<file path="config.mk">
export PLATFORM = ihp-sg13g2
export DESIGN_NAME = muldiv_unit
export DESIGN_NICKNAME = d
export VERILOG_FILES = /design/src/rtl/mips_pkg.sv /design/src/rtl/muldiv_unit.sv
export SDC_FILE = /design/constraint.sdc
export NUM_CORES = 1
export LEC_CHECK = 0
export BUFFER_PORTS_ARGS = -buffer_cell sg13g2_buf_2
export CAP_MARGIN = 20
export CELL_PAD_IN_SITES_DETAIL_PLACEMENT = 1
export CELL_PAD_IN_SITES_GLOBAL_PLACEMENT = 1
export CORE_ASPECT_RATIO = 2
export CORE_UTILIZATION = 32
export DETAILED_ROUTE_END_ITERATION = 12
export PLACE_DENSITY = 0.6
export REMOVE_ABC_BUFFERS = 1
export SETUP_SLACK_MARGIN = 0.3
export SYNTH_ARGS = -nofsm -noshare
export SYNTH_HDL_FRONTEND = slang
export SYNTH_SLANG_ARGS = --single-unit
</file>
<file path="constraint.sdc">
create_clock -name clock -period 2.2 [get_ports clock]
set_input_delay 0 -clock clock [delete_from_list [all_inputs] [get_ports clock]]
set_output_delay 0 -clock clock [all_outputs]
set_load 0.005 [all_outputs]
</file>
<file path="src/rtl/mips_pkg.sv">
// Shared types for the HI/LO multiply/divide unit.
// Operation codes and FSM states.
package mips_pkg;

   typedef enum logic [1:0] {
      MULTU = 2'b00,
      DIVU  = 2'b01,
      MTHI  = 2'b10,
      MTLO  = 2'b11
   } muldiv_op_t;

   typedef enum logic [1:0] {
      IDLE = 2'b00,
      MUL  = 2'b01,
      DIV  = 2'b10
   } muldiv_state_t;

endpackage

</file>
<file path="src/rtl/muldiv_unit.sv">
// Iterative unsigned MULTU/DIVU with architectural HI/LO.
// One bit per cycle; HI/LO updated atomically at completion.
module muldiv_unit
   import mips_pkg::*;
#(
   parameter int Dbits = 32
) (
   input  logic             clock,
   input  logic             reset_n,
   input  logic             start,
   input  logic [1:0]       op,
   input  logic [Dbits-1:0] a,
   input  logic [Dbits-1:0] b,
   output logic             busy,
   output logic             done,
   output logic [Dbits-1:0] hi,
   output logic [Dbits-1:0] lo
);

   localparam int CW = $clog2(Dbits) + 1;
   localparam logic [CW-1:0] LAST = CW'(Dbits - 1);

   muldiv_state_t      r_state;
   logic [CW-1:0]      r_cnt;
   logic [2*Dbits-1:0] r_acc;
   logic [Dbits-1:0]   r_opnd;
   logic [Dbits-1:0]   r_hi;
   logic [Dbits-1:0]   r_lo;
   logic               r_busy;
   logic               r_done;

   logic [Dbits:0]     w_sum;
   logic [2*Dbits-1:0] w_mul_nx;
   logic [Dbits:0]     w_part;
   logic [Dbits:0]     w_diff;
   logic               w_ge;
   logic [2*Dbits-1:0] w_div_nx;
   logic [2*Dbits-1:0] w_acc_nx;

   // Shift-add step: acc = {product_hi, multiplier/product_lo}
   assign w_sum    = {1'b0, r_acc[2*Dbits-1:Dbits]} + {1'b0, r_opnd};
   assign w_mul_nx = r_acc[0] ? {w_sum, r_acc[Dbits-1:1]}
                              : {1'b0, r_acc[2*Dbits-1:1]};

   // Restoring step: acc = {remainder, dividend/quotient}.
   // The remainder stays below the divisor, so the difference
   // MSB is a clean borrow flag.
   assign w_part   = r_acc[2*Dbits-1:Dbits-1];
   assign w_diff   = w_part - {1'b0, r_opnd};
   assign w_ge     = ~w_diff[Dbits];
   assign w_div_nx = {w_ge ? w_diff[Dbits-1:0] : w_part[Dbits-1:0],
                      r_acc[Dbits-2:0], w_ge};

   assign w_acc_nx = (r_state == MUL) ? w_mul_nx : w_div_nx;

   // FSM, working datapath and HI/LO with registered outputs
   always_ff @(posedge clock or negedge reset_n) begin
      if (!reset_n) begin
         r_state <= IDLE;
         r_cnt   <= '0;
         r_acc   <= '0;
         r_opnd  <= '0;
         r_hi    <= '0;
         r_lo    <= '0;
         r_busy  <= 1'b0;
         r_done  <= 1'b0;
      end else begin
         r_done <= 1'b0;
         unique case (r_state)
            IDLE: begin
               if (start) begin
                  unique case (muldiv_op_t'(op))
                     MULTU: begin
                        r_acc   <= {{Dbits{1'b0}}, b};
                        r_opnd  <= a;
                        r_cnt   <= '0;
                        r_busy  <= 1'b1;
                        r_state <= MUL;
                     end
                     DIVU: begin
                        r_acc   <= {{Dbits{1'b0}}, a};
                        r_opnd  <= b;
                        r_cnt   <= '0;
                        r_busy  <= 1'b1;
                        r_state <= DIV;
                     end
                     MTHI: r_hi <= a;
                     MTLO: r_lo <= a;
                  endcase
               end
            end
            MUL, DIV: begin
               r_acc <= w_acc_nx;
               if (r_cnt == LAST) begin
                  r_hi    <= w_acc_nx[2*Dbits-1:Dbits];
                  r_lo    <= w_acc_nx[Dbits-1:0];
                  r_done  <= 1'b1;
                  r_busy  <= 1'b0;
                  r_state <= IDLE;
               end else begin
                  r_cnt <= r_cnt + 1'b1;
               end
            end
            default: begin
               r_busy  <= 1'b0;
               r_state <= IDLE;
            end
         endcase
      end
   end

   assign busy = r_busy;
   assign done = r_done;
   assign hi   = r_hi;
   assign lo   = r_lo;

endmodule
</file>
---- Word level (Yosys, flattened, before mapping) ----
Cells that the tools add are included.
storage, ports and cells
  output and inout bits ................... 66
  register bits after elaboration ......... 170
operators by class
  bitwise gates (word level) .............. 1
  multiplexer cells ....................... 29
  $add $sub $neg .......................... 3
  equal/unequal tests ..................... 13
  reductions and logical operators ........ 13
operator list
  kind                                                                      count
  64-bit case mux with 2 select lines                                       2
  32-bit two-way mux                                                        7
  64-bit two-way mux                                                        3
  32-bit case mux with 2 select lines                                       3
  32-bit by 32-bit adder with 33-bit output                                 1
  33-bit by 32-bit subtractor with 33-bit output                            1
  6-bit two-way mux                                                         3
  6-bit case mux with 2 select lines                                        1
  3-bit AND reduction                                                       4
  4-bit AND reduction                                                       3
  2-bit inequality test (second input constant)                             4
  2-bit case mux with 2 select lines                                        2
  6-bit by 1-bit adder with 6-bit output (second input constant)            1
  2-bit equality test (second input constant)                               3
  6-bit by 5-bit equality test with 1-bit output (second input constant)    1
  1-bit two-way mux                                                         5
  2-bit by 1-bit equality test with 1-bit output (second input constant)    2
  2-bit logical NOT                                                         2
  2-bit two-way mux                                                         2
  2-bit by 1-bit inequality test with 1-bit output (second input constant)  2
  2-bit nonzero test                                                        2
  2-bit OR reduction                                                        2
  3-bit by 1-bit inequality test with 1-bit output (second input constant)  1
  1-bit case mux with 2 select lines                                        1
  1-bit inverter                                                            1

---- Logic depth before layout (Yosys ltp) ----
Gate-level depths: netlist of the first run.
  depth in word-level cells ............... 5
  depth in mapped cells ................... 19

---- Worst setup path after synthesis of the first run ----
Ideal clock, no wire load.
  kind .................................... register -> register
  start point ............................. register r_acc[31]
  end point ............................... register r_acc[36]
  slack ................................... -0.158 ns
  library setup time ...................... 0.129 ns
  cell stages (with the launch flop) ...... 20
  period minus slack after synthesis ...... 2.358 ns
  path buffers ............................ 7
  arrival time ............................ 2.229 ns
  cells stage by stage .................... dfrbpq_1 > buf_4 > nand2b_1 > a221oi_1 > or3_1 > buf_4 > nand4_1 > a221oi_1 > buf_4 > nor3_2 > or4_1 > buf_8 > a21o_2 > buf_8 > nand3_1 > buf_4 > buf_16 > mux2_1 > a221oi_1 > a21oi_1
on the way
  word-level cells in the longest chain between the ends .. 4
ends and longest elaborated chain
  item                                            RTL line           text
  start: declaration                              muldiv_unit.sv:25  logic [2*Dbits-1:0] r_acc;
  start signal: assignment                        muldiv_unit.sv:74  r_acc <= {{Dbits{1'b0}}, b};
  start signal: assignment                        muldiv_unit.sv:81  r_acc <= {{Dbits{1'b0}}, a};
  start signal: assignment                        muldiv_unit.sv:93  r_acc <= w_acc_nx;
  33-bit by 32-bit subtractor with 33-bit output  muldiv_unit.sv:49  assign w_diff = w_part - {1'b0, r_opnd};
  32-bit two-way mux                              muldiv_unit.sv:51  assign w_div_nx = {w_ge ? w_diff[Dbits-1:0] : w_part[Dbits-1:0],
  64-bit two-way mux                              muldiv_unit.sv:54  assign w_acc_nx = (r_state == MUL) ? w_mul_nx : w_div_nx;
  64-bit case mux with 2 select lines             muldiv_unit.sv:69  unique case (r_state)
Every way passes these cells.
A chain may end at the register's enable or synchronous reset.

---- Worst setup path after layout of the first run ----
  start point ............................. register r_opnd[13]
  end point ............................... register r_acc[61]
on the way
  word-level cells in the longest chain between the ends .. 4
  elaborated cells between the ends (all ways) .. 6
  classes of those cells .................. 2 x add/sub; 4 x mux
ends and longest elaborated chain
  item                                                                                                         RTL line                              text
  start: declaration                                                                                           muldiv_unit.sv:26                     logic [Dbits-1:0] r_opnd;
  start signal: assignment                                                                                     muldiv_unit.sv:62                     r_opnd <= '0;
  start signal: assignment                                                                                     muldiv_unit.sv:75                     r_opnd <= a;
  start signal: assignment                                                                                     muldiv_unit.sv:82                     r_opnd <= b;
  33-bit by 32-bit subtractor with 33-bit output or 32-bit by 32-bit adder with 33-bit output (tied branches)  muldiv_unit.sv:49, muldiv_unit.sv:41
  32-bit two-way mux or 64-bit two-way mux (tied branches)                                                     muldiv_unit.sv:51, muldiv_unit.sv:42
  64-bit two-way mux (*)                                                                                       muldiv_unit.sv:54
  64-bit case mux with 2 select lines (*)                                                                      muldiv_unit.sv:69
Mark *: on every way between the ends. The rest lies on a longest branch, timed or not.

==> impl_metrics.csv, run 1 <==
group,metric,value,unit
grt,grt_pass1_vias,16236,
drt,wl_metal3,30600,microns
cells_and_area,regArea,8360,sq um
hold_path,min_path_type,"in -> reg",
cells_and_area,drive_above_1_share,16.8,%
floorplanning,die_y,437,microns
worst_setup_path,crit_fanout,8,
clock_tree,cts_max_path_buffers,3,
cells_and_area,nNetsFinal,2574,
grt,grt_antenna_before_repair,0,
clock_tree,h-tree-depth,5,
worst_setup_path,crit_slowest_cell,"a221oi_1",
floorplanning,ios,135,
drt,drc,0,
clock_tree,cts_tree,"done",
grt,overflow,0,
sta,layout_setup_ws,-0.372,ns
synth,avgSynthCellArea,13.2,sq um
clock_tree,clock-root-buffer,"buf_16",
worst_setup_path,arrival,2.75,ns
synth,ys_warn_count,1,
cells_and_area,multi_input_area,15000,sq um
worst_setup_path,critPathRequiredTime,2.38,ns
sta,post-route-period-util,117,%
synth,synth_cell_types,38,
grt,grt_pass1_wl,122000,microns
hold_path,hold_path_end,"r_opnd[31]",
sta,fin_crit,2.57,ns
clock_tree,cts_buffers,49,
cells_and_area,final_util,41.8,%
clock_tree,insertion_delay,0.31,ns
sta,finalSetupTns,-16.97,ns
sta,drv_fanout,1,
drt,route.metal4.wl,4360,microns
synth,synth_seq_area_share,32.2,%
drt,wl_metal2,47600,microns
cells_and_area,syn2layout_area_growth,29.7,%
floorplanning,die_area,103000,sq um
power,power_density,818,nW/um^2
sta,rsz0062_at_grt,"yes",
status,status,"finished, violations left",
synth,syn_area,25900,sq um
status,violations,"fanout limit, setup timing",
worst_setup_path,reg2reg_to,"r_acc[61]",
grt,track_usage,10.4,%
grt,grt_max_degree,17,
sta,relSlewSlack,72.1,%
sta,setup_viol_count_final,66,
drt,drt_iter0_markers,1037,
worst_setup_path,r2r_slack,-0.37,ns
job,cap_viol_max_count,0,
clock_tree,clock_sinks,170,
floorplanning,die_w,236,microns
drt,wl_per_cell,32.9,microns
worst_setup_path,r2r-start,"r_opnd[13]",
worst_setup_path,path_class,"reg -> reg",
cells_and_area,diodes,0,
worst_setup_path,endpoint_kind,"flip-flop",
floorplanning,nWellTaps,0,
floorplanning,initial_core_util,32.2,%
hold_path,hold_depth,5,
synth,synthCells,1968,
placement,place.port_buffers,134,
floorplanning,core_area,80400,sq um
sta,fmax,389,MHz
sta,maxSlewViolCount,0,
power,vdd_drop_max,12.5,mV
placement,place_congestion,0.504,
synth,synth_seq_cells,170,
drt,ant_nets,0,
sta,finalHoldViolCount,0,
worst_setup_path,worstRegToRegCells,17,
worst_setup_path,worst_setup_path_start_kind,"flip-flop",
hold_path,min-delay-start,"b[31]",
cells_and_area,fillerInstances,5870,
floorplanning,rows,106,
worst_setup_path,max_stage_delay,0.31,ns
drt,vias,16275,
clock_tree,clk_pin_slew_worst_paths,0.02,ns
drt,dr.pass1.iters,5,
sta,clock_skew,0.0168,ns
worst_setup_path,critical_path.cell_chain,"buf_4 -> nor3_1 -> a221oi_1 -> buf_2 -> nand4_1 -> a221oi_1 -> buf_2 -> nor4_2 -> nor4_2 -> buf_2 -> nor3_2 -> buf_1 -> o21ai_1 -> nand4_1 -> xor2_1 -> a221oi_1 -> a21oi_1",
sta,tightest_slew,0.699,ns
drt,vias_per_cell,6.48,
power,p_leak,2.91,uW
drt,drt_wl_total,82600,microns
placement,dp_hpwl,65400,microns
## what timing repair did
action / in CTS / in global routing
pin swaps: 104 / 71
hold buffers: 80 / 1
setup buffers: 43 / 30
gates resized for setup: 132 / 54
endpoints found under the setup margin: 66 / 66
hold endpoints to repair: 84 / 1
## per-layer routing
| layer | up-vias | GRT usage (%) | part of all wire [%] |
|---|---|---|---|
| Metal1 | 7936 | - | - |
| Metal5 | - | 0 | 0 |
| Metal4 | 0 | 0.689 | 5.3 |
| Metal2 | 7863 | 28.6 | 58 |
| Metal3 | 476 | 13.7 | 37 |
## registers in the layout (all words and copies together), names as in the netlist
signal and count:
r_acc 64, hi 32, lo 32, r_opnd 32
r_cnt 6, r_state 2, busy 1, done 1
## final cells by class
class | count | share of cell area (%)
multi-input combinational | 1440 | 44.6
sequential | 170 | 24.9
timing repair buffer | 760 | 22.3
clock buffer | 49 | 6.62
inverter | 84 | 1.37
clock inverter | 10 | 0.162
## synthesized netlist by cell type (all sizes together)
cell type    n  area, sq um
inv         84          461
xnor2       87         1260
or4          6         87.1
nand2      209         1520
or3          6         76.2
a221oi      62          900
o21ai      232         2100
nand2b      62          562
nor2b       93          851
nor2       114          827
dfrbpq     170         8330
a22oi       52          564
mux4         1         38.1
nand3       25          227
and2        32          290
a21oi      193         1760
xor2        18          261
nor3        38          388
mux2        59         1070
buf        274         2520
or2         17          154
a21o        43          548
and3        19          241
and4         6         87.1
nand4       25          272
nand3b       8          102
nor4        33          392
## critical path, delay by kind of cell (launching register included)
family	cells	cell delay (ns)
AOI/OAI and AO/OA	5	0.82
xor gates and xnor gates	1	0.13
buffers and inverters	5	0.68
DFF	1	0.18
and+or+nand+nor	6	0.63
## cell families after synthesis
logic type	count (synthesis)	share of synthesized area, %
and+or+nand+nor	693	23.5
AOI/OAI and AO/OA	582	22.7
buffers and inverters	358	11.5
DFF	170	32.2
xor gates and xnor gates	105	5.88
muxes	60	4.28
## layout by cell type (no fill, tap or decap), types with 52 or more instances in the layout
| cell | instances |
|---|---|
| buf_1 | 406 |
| o21ai_1 | 232 |
| buf_2 | 220 |
| nand2_1 | 203 |
| a21oi_1 | 175 |
| dfrbpq_1 | 151 |
| nor2_1 | 109 |
| inv_1 | 92 |
| xnor2_1 | 87 |
| nor2b_1 | 83 |
| dlygate4sd3_1 | 81 |
| a221oi_1 | 62 |
| nand2b_1 | 60 |
| mux2_1 | 59 |
| a22oi_1 | 52 |
| buf_16 | 52 |
## through the flow
| stage | power, uW | std cells | hold slack [ns] | cell area (sq um) | worst slack (ns) |
|---|---|---|---|---|---|
| 2_1_floorplan | 15000 | 1694 | 0.0970 | 23400 | -3.07 |
| 3_3_place_gp | 20300 | 2300 | 0.227 | 28300 | -0.582 |
| 3_5_place_dp | 20700 | 2300 | 0.228 | 28300 | -0.644 |
| 4_1_cts | 26700 | 2482 | 0.0117 | 33000 | -0.251 |
| 5_1_grt | 29200 | 2513 | 0.0129 | 33600 | -0.496 |
| 6_report | 27500 | 2513 | 0.0399 | 33600 | -0.372 |
## power by group
| part | switching, uW | internal, uW |
|---|---|---|
| registers | 892 | 6340 |
| logic | 8600 | 7090 |
| clock network | 1320 | 3240 |
## how the worst max path moves through the flow
stage / from / to / slack, ns / cells past startpoint
6_report: r_opnd[13] / r_acc[61] / -0.37 / 17
5_1_grt: r_opnd[21] / r_acc[61] / -0.50 / 16
3_5_place_dp: r_opnd[7] / hi[9] / -0.64 / 14
2_1_floorplan: r_state[1] / r_acc[42] / -3.07 / 5
4_1_cts: r_acc[51] / hi[28] / -0.25 / 16
3_3_place_gp: r_opnd[16] / r_acc[62] / -0.58 / 15
(Power assumes the default switching activity.)
==> inputs of run 2 (changes only) <==
--- a/config.mk
+++ b/config.mk
@@ -9,10 +9,9 @@
 export CAP_MARGIN = 20
 export CELL_PAD_IN_SITES_DETAIL_PLACEMENT = 1
 export CELL_PAD_IN_SITES_GLOBAL_PLACEMENT = 1
-export CORE_ASPECT_RATIO = 2
-export CORE_UTILIZATION = 32
+export CORE_UTILIZATION = 45
 export DETAILED_ROUTE_END_ITERATION = 12
-export PLACE_DENSITY = 0.6
+export PLACE_DENSITY = 0.78
 export REMOVE_ABC_BUFFERS = 1
 export SETUP_SLACK_MARGIN = 0.3
 export SYNTH_ARGS = -nofsm -noshare
==> constraint.sdc (replaced) <==
create_clock -name clock -period 3.05 [get_ports clock]
set_input_delay 0 -clock clock [delete_from_list [all_inputs] [get_ports clock]]
set_output_delay 0 -clock clock [all_outputs]
set_load 0.005 [all_outputs]
==> impl_metrics.csv, run 2 (synthesis gave the netlist of run 1 again) <==
group,metric,value,unit
clock_tree,clock_sinks,170,
drt,vias_per_cell,6.85,
clock_tree,cts_buffers,49,
sta,maxSlewViolCount,0,
floorplanning,core_area,57000,sq um
power,p_leak,1.66,uW
status,violations,"fanout limit",
power,power_density,560,nW/um^2
worst_setup_path,r2r-start,"r_acc[47]",
floorplanning,die_w,275,microns
grt,overflow,0,
cells_and_area,largest_reg_flops,64,
floorplanning,die_y,275,microns
cells_and_area,diodes,0,
worst_setup_path,path_class,"reg -> reg",
drt,wl_per_cell,32.7,microns
worst_setup_path,worst_setup_path_start_kind,"flip-flop",
sta,post-route-period-util,86.9,%
drt,drt_wl_total,72600,microns
grt,grt_pass1_wl,111000,microns
cells_and_area,finalNonFillerCells,2218,
placement,place_congestion,0.510,
sta,drv_fanout,1,
clock_tree,insertion_delay,0.38,ns
worst_setup_path,arrival,2.86,ns
grt,grt_max_degree,17,
worst_setup_path,worstSetupStartpoint,"r_acc[47]",
cells_and_area,largest_register,"r_acc",
floorplanning,rows,63,
power,p_switching,6870,uW
placement,place.port_buffers,134,
drt,vias,15195,
hold_path,min-delay-start,"op[0]",
power,vdd_drop_max,12.1,mV
power,intPower,9650,uW
floorplanning,die_area,75600,sq um
sta,clock_skew,0.0100,ns
cells_and_area,layout_commonest_cell,"o21ai_1",
clock_tree,cts_tree,"done",
placement,dp_hpwl,54900,microns
worst_setup_path,critPathRequiredTime,3.26,ns
grt,track_usage,12.3,%
sta,finalSetupTns,0,ns
sta,relSlewSlack,70.2,%
sta,fin_crit,2.65,ns
clock_tree,cts_max_path_buffers,3,
sta,rsz0062_at_grt,"no",
power,sw_frac_of_total,41.6,%
clock_tree,clock-root-buffer,"buf_8",
drt,drt_iter0_markers,1154,
job,cap_viol_max_count,0,
floorplanning,ios,135,
grt,grt_antenna_before_repair,0,
drt,dr.pass1.iters,5,
hold_path,min_path_type,"in -> reg",
power,share_comb_of_total_power,53.1,%
grt,grt_pass1_vias,15490,
placement,dp.cells,2052,
clock_tree,h-tree-depth,5,
power,power_frac_clock,14.5,%
sta,fmax,377,MHz
power,pwr-share-seq,32.4,%
worst_setup_path,crit_fanout,8,
worst_setup_path,endpoint_kind,"flip-flop",
drt,ant_nets,0,
cells_and_area,nNetsFinal,2279,
floorplanning,nWellTaps,0,
floorplanning,initial_core_util,45.4,%
sta,setup_viol_count_final,0,
status,status,"finished, violations left",
cells_and_area,final_cell_mix,"o21ai_1 (232), buf_1 (224), nand2_1 (209)",
clock_tree,clk_pin_slew_worst_paths,0.03,ns
sta,tightest_slew,0.747,ns
cells_and_area,syn2layout_area_growth,13.9,%
cells_and_area,drive_above_1_share,10.2,%
drt,drc,0,
sta,finalHoldViolCount,0,
==> run 2: cell count changes in the layout (fill, tap and decap cells not counted), moves of 7 or more <==
cell / before / now
nor2b_1: 83 / 90
nor4_1: 11 / 25
a21oi_2: 18 / 3
buf_1: 406 / 224
dfrbpq_2: 19 / 0
nor4_2: 22 / 8
dfrbpq_1: 151 / 170
buf_2: 220 / 147
buf_16: 52 / 16
a21oi_1: 175 / 190
buf_4: 10 / 2
nor2b_2: 10 / 3
dlygate4sd3_1: 81 / 90
==> run 2: cell type report <==
| type | count | area [sq um] |
|---|---|---|
| inverter | 84 | 461 |
| clock inverter | 10 | 54.4 |
| clock buffer | 49 | 1500 |
| timing repair buffer | 465 | 4510 |
| sequential | 170 | 8330 |
| fill | 4108 | 27500 |
| multi-input combinational | 1440 | 14700 |
==> run 2: repair_timing <==
item | CTS | global route
setup endpoints to repair | 9 | 64
setup buffers | 3 | 14
gates resized for setup | 3 | 17
pin swaps | 1 | 14
cloned | 0 | 0
hold buffers | 90 | 0
hold endpoints to repair | 126 | 0
==> run 2: through the flow <==
step           instance area (sq um)  total power [uW]  util (%)  setup WS, ns  hold slack, ns
4_1_cts                        29300             16200      51.4         0.317          0.0647
2_1_floorplan                  23400             10800         -         -2.22          0.0970
5_1_grt                        29500             17600      51.7         0.254          0.0988
3_3_place_gp                   26200             13300      46.0         0.434           0.227
6_report                       29500             16500      51.7         0.398          0.0983
3_5_place_dp                   26200             13600      46.0         0.303           0.224
==> run 2: final timing paths <==
path	end	slack, ns	depth (start not counted)
hold reg to reg	lo[17]	0.28	2
hold / removal	r_state[1]	0.1	5
max in group asynchronous	hi[3]	1.92	5
setup / recovery	hi[28]	0.40	14
setup reg to reg	hi[28]	0.40	14
min in group asynchronous	lo[29]	0.25	2
==> run 2: power by group through the flow <==
| stage | clock network [uW] | registers (uW) | logic, uW |
|---|---|---|---|
| 5_1_grt | 2510 | 5460 | 9630 |
| 2_1_floorplan | 0 | 5490 | 5320 |
| 3_3_place_gp | 0 | 5320 | 7940 |
| 4_1_cts | 2400 | 5340 | 8440 |
| 6_report | 2400 | 5350 | 8760 |
| 3_5_place_dp | 0 | 5340 | 8240 |
==> run 2: layer usage <==
metal,wire length [microns],GRT usage (%)
Metal3,31800,19.2
Metal4,3570,0.380
Metal5,26,0
Metal2,37200,31.0
==> run 2: worst max-delay path: stages (launching register included) <==
cell      delay, ns
dfrbpq_1       0.23
buf_1          0.14
nor2b_1        0.12
nor4_2         0.29
nand2_1        0.11
a221oi_1       0.14
a221oi_1       0.18
nor3_2         0.15
or4_1          0.17
a21o_2         0.14
buf_2          0.14
nand4_1        0.14
xnor2_1        0.15
a22oi_1        0.15
a22oi_1        0.23
==> inputs of run 3 (changes only) <==
--- a/config.mk
+++ b/config.mk
@@ -5,13 +5,14 @@
 export SDC_FILE = /design/constraint.sdc
 export NUM_CORES = 1
 export LEC_CHECK = 0
+export ABC_AREA = 1
 export BUFFER_PORTS_ARGS = -buffer_cell sg13g2_buf_2
 export CAP_MARGIN = 20
 export CELL_PAD_IN_SITES_DETAIL_PLACEMENT = 1
 export CELL_PAD_IN_SITES_GLOBAL_PLACEMENT = 1
 export CORE_UTILIZATION = 45
 export DETAILED_ROUTE_END_ITERATION = 12
-export PLACE_DENSITY = 0.78
+export PLACE_DENSITY = 0.8
 export REMOVE_ABC_BUFFERS = 1
 export SETUP_SLACK_MARGIN = 0.3
 export SYNTH_ARGS = -nofsm -noshare
==> impl_metrics.csv, run 3 <==
group,metric,value,unit
status,status,"finished, violations left",
status,violations,"fanout limit, setup timing",
floorplanning,core_area,47000,sq um
synth,synthCells,1738,
worst_setup_path,crit_fanout,3,
drt,drt_wl_total,127000,microns
cells_and_area,fillerInstances,3437,
clock_tree,clock_sinks,170,
clock_tree,h-tree-depth,5,
cells_and_area,largest_reg_flops,64,
worst_setup_path,r2r_slack,-1.57,ns
worst_setup_path,crit_slowest_cell,"dfrbpq_2",
worst_setup_path,r2r-start,"r_acc[33]",
grt,track_usage,20.4,%
placement,place.port_buffers,134,
sta,rsz0062_at_grt,"yes",
synth,avgSynthCellArea,12.4,sq um
worst_setup_path,cpMostUsedCell,"nand2_2",
sta,clock_skew,0.0203,ns
floorplanning,die_area,64300,sq um
sta,tightest_slew,0.666,ns
clock_tree,cts_max_path_buffers,3,
sta,fin_crit,4.62,ns
sta,maxSlewViolCount,0,
synth,synth_xor_area_share,2.09,%
hold_path,min-delay-start,"op[1]",
worst_setup_path,max_stage_delay,0.22,ns
synth,synth_top_area_share,38.7,%
clock_tree,clk_pin_slew_worst_paths,0.04,ns
worst_setup_path,worstRegToRegCells,36,
clock_tree,cts_buffers,49,
synth,synth_seq_area_share,38.7,%
floorplanning,initial_core_util,45.8,%
grt,overflow,0,
synth,yosysTopAreaCell,"dfrbpq_1",
floorplanning,rows,57,
drt,vias,20798,
sta,setup_viol_count_final,66,
grt,grt_max_degree,17,
sta,relSlewSlack,73.4,%
cells_and_area,largest_register,"r_acc",
worst_setup_path,endpoint_kind,"flip-flop",
grt,grt_antenna_before_repair,0,
drt,dr.pass1.iters,5,
worst_setup_path,reg2reg_to,"hi[29]",
clock_tree,insertion_delay,0.40,ns
worst_setup_path,path_class,"reg -> reg",
synth,synth_cell_types,31,
drt,drt_iter0_markers,3269,
synth,synth_common_cells,"nand2_1 (420), inv_1 (218), dfrbpq_1 (170)",
worst_setup_path,critPathRequiredTime,3.33,ns
sta,fmax,216,MHz
job,cap_viol_max_count,0,
synth,synth-main-ff-cell,"dfrbpq_1",
synth,ys_warn_count,1,
cells_and_area,diodes,0,
drt,ant_nets,0,
drt,wl_per_cell,45.6,microns
hold_path,hold_path_end,"hi[27]",
drt,vias_per_cell,7.47,
sta,post-route-period-util,152,%
cells_and_area,layout_commonest_cell,"buf_1",
placement,place_congestion,0.538,
synth,yosysMostFrequentCell,"nand2_1",
hold_path,min_path_type,"in -> reg",
synth,synthTopCellsByArea,"dfrbpq_1 (39%), nand2_1 (14%), nor2_1 (5.5%)",
clock_tree,clock-root-buffer,"buf_8",
hold_path,hold_depth,6,
grt,grt_pass1_wl,147000,microns
clock_tree,cts_tree,"done",
worst_setup_path,arrival,4.90,ns
sta,drv_fanout,1,
synth,yosys.area_share.simple,32.1,%
cells_and_area,drive_above_1_share,24.6,%
drt,drc,0,
synth,synthMuxAreaShare,0.675,%
cells_and_area,nNetsFinal,2845,
synth,synth_seq_cells,170,
synth,synth_compound_area_share,15.6,%
floorplanning,die_y,254,microns
placement,dp_hpwl,45400,microns
sta,finalHoldViolCount,0,
floorplanning,nWellTaps,0,
grt,grt_pass1_vias,17956,
cells_and_area,syn2layout_area_growth,56.6,%
floorplanning,ios,135,
worst_setup_path,worst_setup_path_start_kind,"flip-flop",
sta,layout_setup_ws,-1.57,ns
floorplanning,die_w,254,microns
synth,synth_comb_area_leader,"simple AND/OR/NAND/NOR gates",
cells_and_area,final_cell_mix,"buf_1 (570), nand2_1 (318), buf_2 (297)",
cells_and_area,final_util,71.7,%
synth,syn_area,21500,sq um
==> run 3: what timing repair did <==
item,4_1_cts,5_1_grt
endpoints found under the setup margin,66,66
hold buffers,97,0
pin swaps,51,65
setup buffers,532,82
hold endpoints to repair,125,0
resized for setup,101,391
==> run 3: final cells by class <==
type | instances | area (sq um) | area share [%]
flip-flops and latches | 170 | 8340 | 24.7
multi-input cells | 1248 | 11300 | 33.6
clock inverters | 10 | 54.4 | 0.162
inverters | 235 | 1360 | 4.05
repair buffers | 1072 | 11100 | 32.9
clock buffers | 49 | 1500 | 4.47
==> run 3: how the worst max path moves through the flow <==
stage                     from        to  slack [ns]
detailed placement   r_acc[33]    hi[29]       -0.30
floorplan           r_state[0]  r_cnt[3]       -1.35
CTS                  r_opnd[1]    hi[29]       -0.25
global placement     r_acc[32]    hi[29]       -0.16
global route         r_acc[33]    hi[29]       -1.69
finish               r_acc[33]    hi[29]       -1.57
==> run 3: per-stage QoR <==
stage               area, sq um  hold WS, ns  setup TNS (ns)  worst slack (ns)  std cells
floorplan                 20500       0.0970          -80.25             -1.35       1653
global placement          23500        0.215           -2.63            -0.156       2014
detailed placement        23500        0.218          -14.69            -0.304       2014
CTS                       30900       0.0577          -10.53            -0.253       2702
global route              33700        0.171          -93.41             -1.69       2784
finish                    33700        0.200          -86.20             -1.57       2784
==> run 3: critical path, delay by kind of cell, from the launching register on <==
kind,cells,cell delay (ns)
AO/OA/AOI/OAI,4,0.64
AND/OR/NAND/NOR,28,3.24
buffers and inverters,4,0.40
flip-flops,1,0.22
==> run 3: kinds of logic after synthesis <==
group	after synthesis
DFF	170
muxes	8
buffers and inverters	320
xor gates and xnor gates	31
and+or+nand+nor	862
AOI/OAI and AO/OA	347
==> run 3: routing by layer <==
layer,vias to the layer above,part of all wire (%),track usage (%),wire length (microns)
Metal5,-,0.81,0,1030
Metal4,196,24,10.1,30300
Metal3,2782,35,23.9,44100
Metal2,10054,41,51.7,51600
Metal1,7766,-,-,-
Power of run 3 is not shown: default switching activity piles up to over one toggle a cycle in this logic, so the estimate is an artifact.
